<file path="src/rtl/add_issue_pkg.sv">
// add_issue_pkg: widths and response record shared by the add issue block
// and its return / tag FIFOs.
package add_issue_pkg;

   localparam int OPND_W = 64;
   localparam int HTID_W = 9;

   // One adder result waiting to be handed back to its thread.
   typedef struct packed {
      logic [OPND_W-1:0] res;
      logic [HTID_W-1:0] htId;
   } rsp_t;

   localparam int RSP_W = $bits(rsp_t);

endpackage

</file>
<file path="src/rtl/add_issue_rfifo.sv">
// add_issue_rfifo: synchronous FIFO with occupancy count. The head entry is
// visible combinationally and reads as zero while the FIFO is empty, so
// reset leaves every data output at 0. A push into a full FIFO is dropped
// unless a pop frees the slot in the same cycle; a pop of an empty FIFO is
// ignored.
module add_issue_rfifo
   import add_issue_pkg::*;
#(
   parameter int DEPTH = 16,
   parameter int W     = RSP_W,
   parameter int CNT_W = 7
) (
   input  logic             ck,
   input  logic             rst,
   input  logic             i_push,
   input  logic [W-1:0]     i_din,
   input  logic             i_pop,
   output logic [W-1:0]     o_dout,
   output logic             o_empty,
   output logic             o_full,
   output logic [CNT_W-1:0] o_count
);

   localparam int AW = $clog2(DEPTH);

   logic [W-1:0]     r_mem [DEPTH];
   logic [AW-1:0]    r_wr_ptr;
   logic [AW-1:0]    r_rd_ptr;
   logic [CNT_W-1:0] r_count;
   logic             w_push;
   logic             w_pop;

   assign o_empty = (r_count == '0);
   assign o_full  = (r_count == CNT_W'(DEPTH));
   assign o_count = r_count;
   assign w_pop   = i_pop & ~o_empty;
   assign w_push  = i_push & (~o_full | w_pop);
   assign o_dout  = o_empty ? '0 : r_mem[r_rd_ptr];

   // Storage array; contents are only observable through the masked head.
   always_ff @(posedge ck) begin
      if (w_push) r_mem[r_wr_ptr] <= i_din;
   end

   // Pointers and occupancy; DEPTH is a power of two so pointers wrap freely.
   always_ff @(posedge ck or negedge rst) begin
      if (!rst) begin
         r_wr_ptr <= '0;
         r_rd_ptr <= '0;
         r_count  <= '0;
      end else begin
         if (w_push) r_wr_ptr <= r_wr_ptr + AW'(1);
         if (w_pop)  r_rd_ptr <= r_rd_ptr + AW'(1);
         if (w_push & ~w_pop)      r_count <= r_count + CNT_W'(1);
         else if (~w_push & w_pop) r_count <= r_count - CNT_W'(1);
      end
   end

endmodule

</file>
<file path="src/rtl/add_issue.sv">
// add_issue: issues thread operand pairs to an adder wrapper and returns the
// results to the threads in arrival order through a credited return buffer.
// Optional feature macro: ADD_ISSUE_HTID_CHK_EN adds an in-order tag FIFO of
// issued htIds and flags a returned htId that does not match its head.
//
// Handshakes: req and rsp transfer on a cycle where valid and ready are both
// high; valid never depends on ready. o_req_rdy is combinational from the
// credit state and i_add_rdy only. The add issue and add result paths are
// single-cycle pulses with no backpressure; space for every result is
// reserved by the credit rule (outstanding + buffered < RET_DEPTH) at the
// time the request is accepted.
module add_issue
   import add_issue_pkg::*;
#(
   parameter int RET_DEPTH = 16,
   parameter int CNT_W     = 7
) (
   input  logic              ck,
   input  logic              rst,
   input  logic              i_req_vld,
   input  logic [OPND_W-1:0] i_req_a,
   input  logic [OPND_W-1:0] i_req_b,
   input  logic [HTID_W-1:0] i_req_htId,
   output logic              o_req_rdy,
   output logic              o_add_vld,
   output logic [OPND_W-1:0] o_add_a,
   output logic [OPND_W-1:0] o_add_b,
   output logic [HTID_W-1:0] o_add_htId,
   input  logic              i_add_rdy,
   input  logic              i_add_vld,
   input  logic [OPND_W-1:0] i_add_res,
   input  logic [HTID_W-1:0] i_add_htId,
   output logic              o_rsp_vld,
   output logic [OPND_W-1:0] o_rsp_res,
   output logic [HTID_W-1:0] o_rsp_htId,
   input  logic              i_rsp_rdy,
   output logic [CNT_W-1:0]  o_outstanding,
   output logic              o_err
);

   localparam logic [CNT_W:0] CREDIT_MAX = (CNT_W+1)'(RET_DEPTH);

   logic              r_add_vld;
   logic [OPND_W-1:0] r_add_a;
   logic [OPND_W-1:0] r_add_b;
   logic [HTID_W-1:0] r_add_htId;
   logic [CNT_W-1:0]  r_outstanding;
   logic              r_err;

   logic [CNT_W:0]    w_credit_used;
   logic [CNT_W-1:0]  w_ret_count;
   logic              w_ret_empty;
   logic              w_ret_full;
   rsp_t              w_ret_din;
   rsp_t              w_ret_dout;
   logic              w_accept;
   logic              w_inc;
   logic              w_dec;
   logic              w_tag_err;
   logic              w_err_set;

   // Credits in use: results still in the adder plus results waiting here.
   assign w_credit_used = {1'b0, r_outstanding} + {1'b0, w_ret_count};
   assign o_req_rdy     = rst & i_add_rdy & (w_credit_used < CREDIT_MAX);
   assign w_accept      = i_req_vld & o_req_rdy;

   assign w_inc = w_accept;
   // A result with nothing outstanding is a protocol error; the count holds at 0.
   assign w_dec = i_add_vld & (r_outstanding != '0);

   // Capture accepted operands; the issue pulse lasts one cycle and the
   // operand registers keep the last issued values in between.
   always_ff @(posedge ck or negedge rst) begin
      if (!rst) begin
         r_add_vld  <= 1'b0;
         r_add_a    <= '0;
         r_add_b    <= '0;
         r_add_htId <= '0;
      end else begin
         r_add_vld <= w_accept;
         if (w_accept) begin
            r_add_a    <= i_req_a;
            r_add_b    <= i_req_b;
            r_add_htId <= i_req_htId;
         end
      end
   end

   // Outstanding count: up on accept, down on result, unchanged on both.
   always_ff @(posedge ck or negedge rst) begin
      if (!rst) begin
         r_outstanding <= '0;
      end else if (w_inc & ~w_dec) begin
         r_outstanding <= r_outstanding + CNT_W'(1);
      end else if (~w_inc & w_dec) begin
         r_outstanding <= r_outstanding - CNT_W'(1);
      end
   end

`ifdef ADD_ISSUE_HTID_CHK_EN
   logic [HTID_W-1:0] w_tag_head;
   logic              w_tag_empty;
   logic              w_tag_full;
   logic [CNT_W-1:0]  w_tag_count;
   logic              w_unused_tag;

   // Tags of issued requests, in issue order; the adder returns in order.
   add_issue_rfifo #(
      .DEPTH (RET_DEPTH),
      .W     (HTID_W),
      .CNT_W (CNT_W)
   ) u_tag_fifo (
      .ck      (ck),
      .rst     (rst),
      .i_push  (w_accept),
      .i_din   (i_req_htId),
      .i_pop   (i_add_vld),
      .o_dout  (w_tag_head),
      .o_empty (w_tag_empty),
      .o_full  (w_tag_full),
      .o_count (w_tag_count)
   );

   assign w_unused_tag = ^{w_tag_full, w_tag_count};
   assign w_tag_err    = i_add_vld & (w_tag_empty | (w_tag_head != i_add_htId));
`else
   assign w_tag_err    = 1'b0;
`endif

   assign w_err_set = (i_add_vld & (r_outstanding == '0)) | w_tag_err;

   // Sticky protocol error, cleared only by reset.
   always_ff @(posedge ck or negedge rst) begin
      if (!rst) r_err <= 1'b0;
      else if (w_err_set) r_err <= 1'b1;
   end

   assign w_ret_din.res  = i_add_res;
   assign w_ret_din.htId = i_add_htId;

   add_issue_rfifo #(
      .DEPTH (RET_DEPTH),
      .W     (RSP_W),
      .CNT_W (CNT_W)
   ) u_ret_fifo (
      .ck      (ck),
      .rst     (rst),
      .i_push  (i_add_vld),
      .i_din   (w_ret_din),
      .i_pop   (i_rsp_rdy),
      .o_dout  (w_ret_dout),
      .o_empty (w_ret_empty),
      .o_full  (w_ret_full),
      .o_count (w_ret_count)
   );

   logic w_unused_ret;
   assign w_unused_ret = w_ret_full;

   assign o_add_vld     = r_add_vld;
   assign o_add_a       = r_add_a;
   assign o_add_b       = r_add_b;
   assign o_add_htId    = r_add_htId;
   assign o_rsp_vld     = ~w_ret_empty;
   assign o_rsp_res     = w_ret_dout.res;
   assign o_rsp_htId    = w_ret_dout.htId;
   assign o_outstanding = r_outstanding;
   assign o_err         = r_err;

endmodule

</file>
<file path="config.mk">
export PLATFORM = ihp-sg13g2
export DESIGN_NAME = add_issue
export DESIGN_NICKNAME = d
export VERILOG_FILES = /design/src/rtl/add_issue_pkg.sv /design/src/rtl/add_issue_rfifo.sv /design/src/rtl/add_issue.sv
export SDC_FILE = /design/constraint.sdc
export NUM_CORES = 2
export LEC_CHECK = 0
export BUFFER_PORTS_ARGS = -buffer_cell sg13g2_buf_2
export CORE_MARGIN = 20
export CORE_UTILIZATION = 42
export CTS_CLUSTER_DIAMETER = 120
export DETAILED_ROUTE_END_ITERATION = 8
export PLACE_DENSITY = 0.68
export SETUP_SLACK_MARGIN = 0.3
export SYNTH_ARGS = -nofsm -noshare
export SYNTH_HDL_FRONTEND = slang
export SYNTH_SLANG_ARGS = --single-unit
</file>
<file path="constraint.sdc">
create_clock -name ck -period 2.4 [get_ports ck]
set_clock_uncertainty 0.2 [all_clocks]
set_input_delay 0.48 -clock ck [delete_from_list [all_inputs] [get_ports ck]]
set_output_delay 0.48 -clock ck [all_outputs]
set_load 0.05 [all_outputs]
</file>
Yosys cells after proc, flatten, opt, wreduce, memory -nomap -nowiden
Memories as Yosys holds them, arrays and structs flattened.
Index checks and enable logic that the tools add are counted.
Storage, ports and cells
  flip-flop bits (word level): 161
  RAM bits: 1168
  output and inout bits: 221
  logic and storage cells: 49
  memories: 1
Cells by class
  $add $sub $neg: 7
  magnitude comparators: 1
  equality and inequality tests: 1
  multiplexer cells: 7
  bitwise gates (word level): 18
  reductions and logical operators: 5
Memory list
  u_ret_fifo.r_mem: depth 16, bits a word 73, read ports 1, clocked after memory_dff 0, wr ports 1, RTL line add_issue_rfifo.sv:26  | logic [W-1:0] r_mem [DEPTH];
Operator list (number)
  73-bit 2-to-1 mux: 1
  7-bit 2-to-1 mux: 4
  7-bit by 1-bit adder with 7-bit output (second input constant): 2
  7-bit logical NOT: 2
  7-bit by 1-bit subtractor with 7-bit output (second input constant): 2
  1-bit AND: 11
  4-bit by 1-bit adder with 4-bit output (second input constant): 2
  7-bit by 7-bit adder with 8-bit output: 1
  8-bit by 5-bit < comparator with 1-bit output (second input constant): 1
  7-bit by 5-bit equality test with 1-bit output (second input constant): 1
  7-bit nonzero test: 1
  1-bit inverter: 6
  2-bit nonzero test: 2
  1-bit 2-to-1 mux: 2
  1-bit bitwise OR: 1

Longest topological paths before layout
  depth after elaboration: 9
  gate-level depth with buffers: 12
  depth with buffers taken out: 6

Hierarchy
A second synthesis with hierarchy kept.
Second synthesis, totals
  cells, all modules: 3802
  area, all modules: 113246.5 µm²
Modules (own cells, without submodules)
  add_issue_rfifo: instances 1, cells each 3443, area an instance 102407.4 µm²
  add_issue: instances 1, cells each 359, area an instance 10839.2 µm²

Least setup slack after synthesis
Ideal clock, no wire load.
  path type: register to output
  start: register u_ret_fifo.r_rd_ptr[0]
  end: output o_rsp_res[36]
  arrival: 1309 ps
  required time: 1720 ps
  path slack: 411 ps
  stages on the path, launching flop included: 8
  buffers on the path: 4
  cell sequence: dfrbpq_1 > buf_1 > buf_2 > buf_4 > buf_2 > mux4_1 > mux4_1 > and2_1
Between the ends
  longest elaborated chain between the ends: 2
Ends and longest elaborated chain
  start: declaration: RTL line add_issue_rfifo.sv:28  | logic [AW-1:0] r_rd_ptr;
  start signal: assignment: RTL line add_issue_rfifo.sv:53  | if (w_pop) r_rd_ptr <= r_rd_ptr + AW'(1);
  memory 16 x 73 bit
  73-bit 2-to-1 mux: RTL line add_issue_rfifo.sv:38  | assign o_dout = o_empty ? '0 : r_mem[r_rd_ptr];
  end: declaration: RTL line add_issue.sv:34  | output logic [OPND_W-1:0] o_rsp_res,
Every way passes these cells.

Final worst setup path
  start: register u_ret_fifo.r_count[3], in the netlist u_ret_fifo.o_count[3]
  end: register u_ret_fifo.r_count[5], in the netlist u_ret_fifo.o_count[5]
Between the ends
  longest elaborated chain between the ends: 8
  elaborated cells between the ends (all ways): 16
  those cells by class: add/sub (2); eq/ne (1); mux (2); bitwise (9); reduce/logical (2)
Ends and longest elaborated chain
  start: declaration: RTL line add_issue_rfifo.sv:29  | logic [CNT_W-1:0] r_count;
  start signal: assignment: RTL line add_issue_rfifo.sv:54  | if (w_push & ~w_pop) r_count <= r_count + CNT_W'(1);
  start signal: assignment: RTL line add_issue_rfifo.sv:55  | else if (~w_push & w_pop) r_count <= r_count - CNT_W'(1);
  7-bit logical NOT: RTL line add_issue_rfifo.sv:33  | assign o_empty = (r_count == '0);
  1-bit inverter: RTL line add_issue_rfifo.sv:36  | assign w_pop = i_pop & ~o_empty;
  1-bit AND: RTL line add_issue_rfifo.sv:36
  1-bit bitwise OR: RTL line add_issue_rfifo.sv:37  | assign w_push = i_push & (~o_full | w_pop);
  1-bit AND: RTL line add_issue_rfifo.sv:37
  1-bit inverter: RTL line add_issue_rfifo.sv:55
  1-bit AND: RTL line add_issue_rfifo.sv:55
  2-bit nonzero test (no line)
Parallel ways exist; a longest one is shown, timed or not. The select of a mux whose other input is x is not followed.
A chain may end at the register's enable or synchronous reset.

==> metrics <==
Yosys cell types=34; GRT Total Usage=8.99%; Hold Crit Class=flop to flop; # setup viols final=15; vias per cell=5.89; CP Max Fanout=4; XOR/XNOR Fraction of Synth Area=0.209%; DRT iter0 DRCs=1308; Least-Margin Pin Slew=0.330 ns; max-fanout violation count=1; synthesis-stage register bit count=roughly 1300; status=complete, but fails checks; Routed WL=220000 um; RSZ-0062 raised after global routing=yes; Fin. Hold Viols=0; Post-Syn Area per Cell=30.5 um^2; Power Density=693 mW/mm^2; fin. max-slew vios=0; Syn-to-layout area delta=28.1%; CP Capture Point=u_ret_fifo.o_count[5]$_DFFE_PN0P_; crit path launch=u_ret_fifo.o_count[3]$_DFFE_PN0P_; FP Rows=135; pre-CTS setup slack=-0.112 ns; Fin Setup TNS=-1.18 ns; Crit-path slowest cell=dfrbpq_2; top_reg_cell synth=dfrbpq_1; core area=between 0.2 and 0.3 mm^2; CTS Buffer Depth=4; full die area=~0.31 mm^2; Crit. End Element=flop; Reg2Reg Depth=30; Max-cap violations=0; fill count=12600; sequential share of the synthesized area=58.7%; grt ovf=0; simple-gate share of the synthesized area=1.32%; Tmin final=2.75 ns; Max stage delay on crit path=0.19 ns; critical path arrival=2.85 ns; overall power=between 90 and 100 mW; ant diodes=0; cell type with the largest total area after synthesis=dfrbpq_1; Final WS setup=-0.349 ns; Worst R2R Start=u_ret_fifo.o_count[3]$_DFFE_PN0P_; worst r2r dst=u_ret_fifo.o_count[5]$_DFFE_PN0P_; largest family of logic cells by synthesized area=multiplexers; post-DP HPWL=between 150000 and 200000 um; Initial Utilization=42.3%; Final #Nets=6142; Chip Height=554 um; Root Buffer=buf_16; most numerous cell on the critical path=buf_1; wire per inst=37.0 um; Ys Warns=1; Die Wd=around 550 um; DRT antenna net count=0; via count=35000; maximum vdd drop=19200 uV; clock-pin slew on the worst setup and hold paths=0.03 ns; number of global-route vias before repair=39100; number of cells produced by synthesis=3640; final period utilization=115%; top post-synthesis cells by area=dfrbpq_1, mux2_1, mux4_1; pin count of the biggest net entering global routing=17; Fmax achieved=0.364 GHz; failing checks=max-fanout violations, negative setup slack; CTS Buf Count=217; Placer Congestion=0.488; cell area after synthesis=0.111 mm^2; post-layout util=~54%; final cell count without fillers=5936; number of port buffers=436; most frequent cell after synthesis=dfrbpq_1; ratio of cells with drive above 1 in the final layout=between 10% and 20%; flop2flop setup slack=-0.35 ns; initial antenna violation count=7; CTS tree=built; DRC errors left=0; kind of critical path=flop to flop; critical path launch point type=flop; TAP cells=0; compound-cell area share of the yosys netlist=less than 1%; Pleak=8850 nW; drt pass-1 iters=5; # H-tree levels=5; post-synthesis mux area share=34.0%; CP required=roughly 2.5 ns; first-pass GRT wire length=319000 um; top-area cell type share of the netlist area=58.7%; Rel. slew slack=86.9%; synth cell count leaders=dfrbpq_1, mux2_1, mux4_1, buf_1, buf_8; # IOs=437; Cells after DPL=5422; Clock Latency Late Sink=~0.44 ns; clock sinks=1329
## worst max-delay path, delay by kind of cell (launching register included)
family / cells / cell delay, ns
XOR/XNOR: 1 / 0.10
AND/OR/NAND/NOR: 4 / 0.40
flip-flops: 1 / 0.19
buffers and inverters: 25 / 1.75
## metal layers
| layer | track usage, % | vias up | wire, um |
|---|---|---|---|
| Metal5 | 0 | - | 99 |
| Metal1 | - | 18300 | - |
| Metal4 | 0.120 | 24 | 1800 |
| Metal3 | 15.9 | 289 | 106000 |
| Metal2 | 20.4 | 16400 | 112000 |
## placed cells by master (no fill, tap or decap), types with 4 or more instances in the layout
master         count
buf_2            506
mux4_1           365
buf_8            143
nor3_1             5
nand2b_1           7
dfrbpq_1        1322
xnor2_1           11
inv_1             14
mux2_1          1310
o21ai_1            8
a21oi_1            4
nand2_1            6
dlygate4sd3_1    196
nand3_1           18
buf_1            318
nor2b_1            6
and2_2            16
nor2_1            14
xor2_1             5
buf_16           314
and2_1            63
buf_4             75
dfrbpq_2           7
tiehi           1168
nand4_1            4
a22oi_1            5
## area by class of cell
cell class | instances | area, um^2 | share of cell area, %
flip-flops and latches | 1329 | 65100 | 45.8
repair buffers | 1326 | 18600 | 13.1
multi-input cells | 1869 | 39600 | 27.9
clock inverters | 3 | 29.0 | 0.0204
clock buffers | 226 | 10300 | 7.21
tie cells | 1168 | 8480 | 5.96
inverters | 15 | 83.5 | 0.0587
## worst min-delay path by stage
stage / from / end / depth (start not counted)
4_1_cts: i_add_res[49] / u_ret_fifo.r_mem[3][58]$_DFFE_PP_ / 2
3_5_place_dp: o_err$_DFFE_PN0P_ / o_err$_DFFE_PN0P_ / 1
6_report: o_err$_DFFE_PN0P_ / o_err$_DFFE_PN0P_ / 1
2_1_floorplan: u_ret_fifo.r_mem[13][12]$_DFFE_PP_ / u_ret_fifo.r_mem[13][12]$_DFFE_PP_ / 1
3_3_place_gp: o_err$_DFFE_PN0P_ / o_err$_DFFE_PN0P_ / 1
5_1_grt: i_add_res[15] / u_ret_fifo.r_mem[15][24]$_DFFE_PP_ / 2
## power by group
| group | internal (mW) | switching (mW) |
|---|---|---|
| Clock | 13.7 | 6.87 |
| Combinational | 19.8 | 12.1 |
| Sequential | 42.8 | 3.27 |
| Total | 76.3 | 22.2 |
## state kept, by name, indices dropped and copies added, names as in the netlist, 4 cells and up
register and count:
u_ret_fifo.r_mem 1168, o_add_a 64, o_add_b 64, o_add_htId 9
o_outstanding 7, u_ret_fifo.o_count 7, u_ret_fifo.r_rd_ptr 4, u_ret_fifo.r_wr_ptr 4
## per-stage QoR
step | cell area (um^2) | hold WS [ns]
6_report | 142000 | 0.0864
3_5_place_dp | 123000 | 0.0799
4_1_cts | 140000 | 0.00104
3_3_place_gp | 123000 | 0.0788
5_1_grt | 142000 | 0.000760
2_1_floorplan | 119000 | 0.0987
## repair_timing
| item | in CTS | in global routing |
|---|---|---|
| endpoints found under the hold margin | 252 | 9 |
| setup buffers | 51 | 38 |
| hold buffers | 193 | 3 |
| resized for setup | 354 | 137 |
| endpoints found under the setup margin | 597 | 244 |
| pin swaps | 47 | 34 |
## cell families after synthesis
kind of cell / after synthesis
AO/OA/AOI/OAI: 20
XOR/XNOR: 16
buffers and inverters: 441
flip-flops: 1329
multiplexers: 1675
other: 1
AND/OR/NAND/NOR: 158
Note: power is estimated with default switching activity, not from simulation.
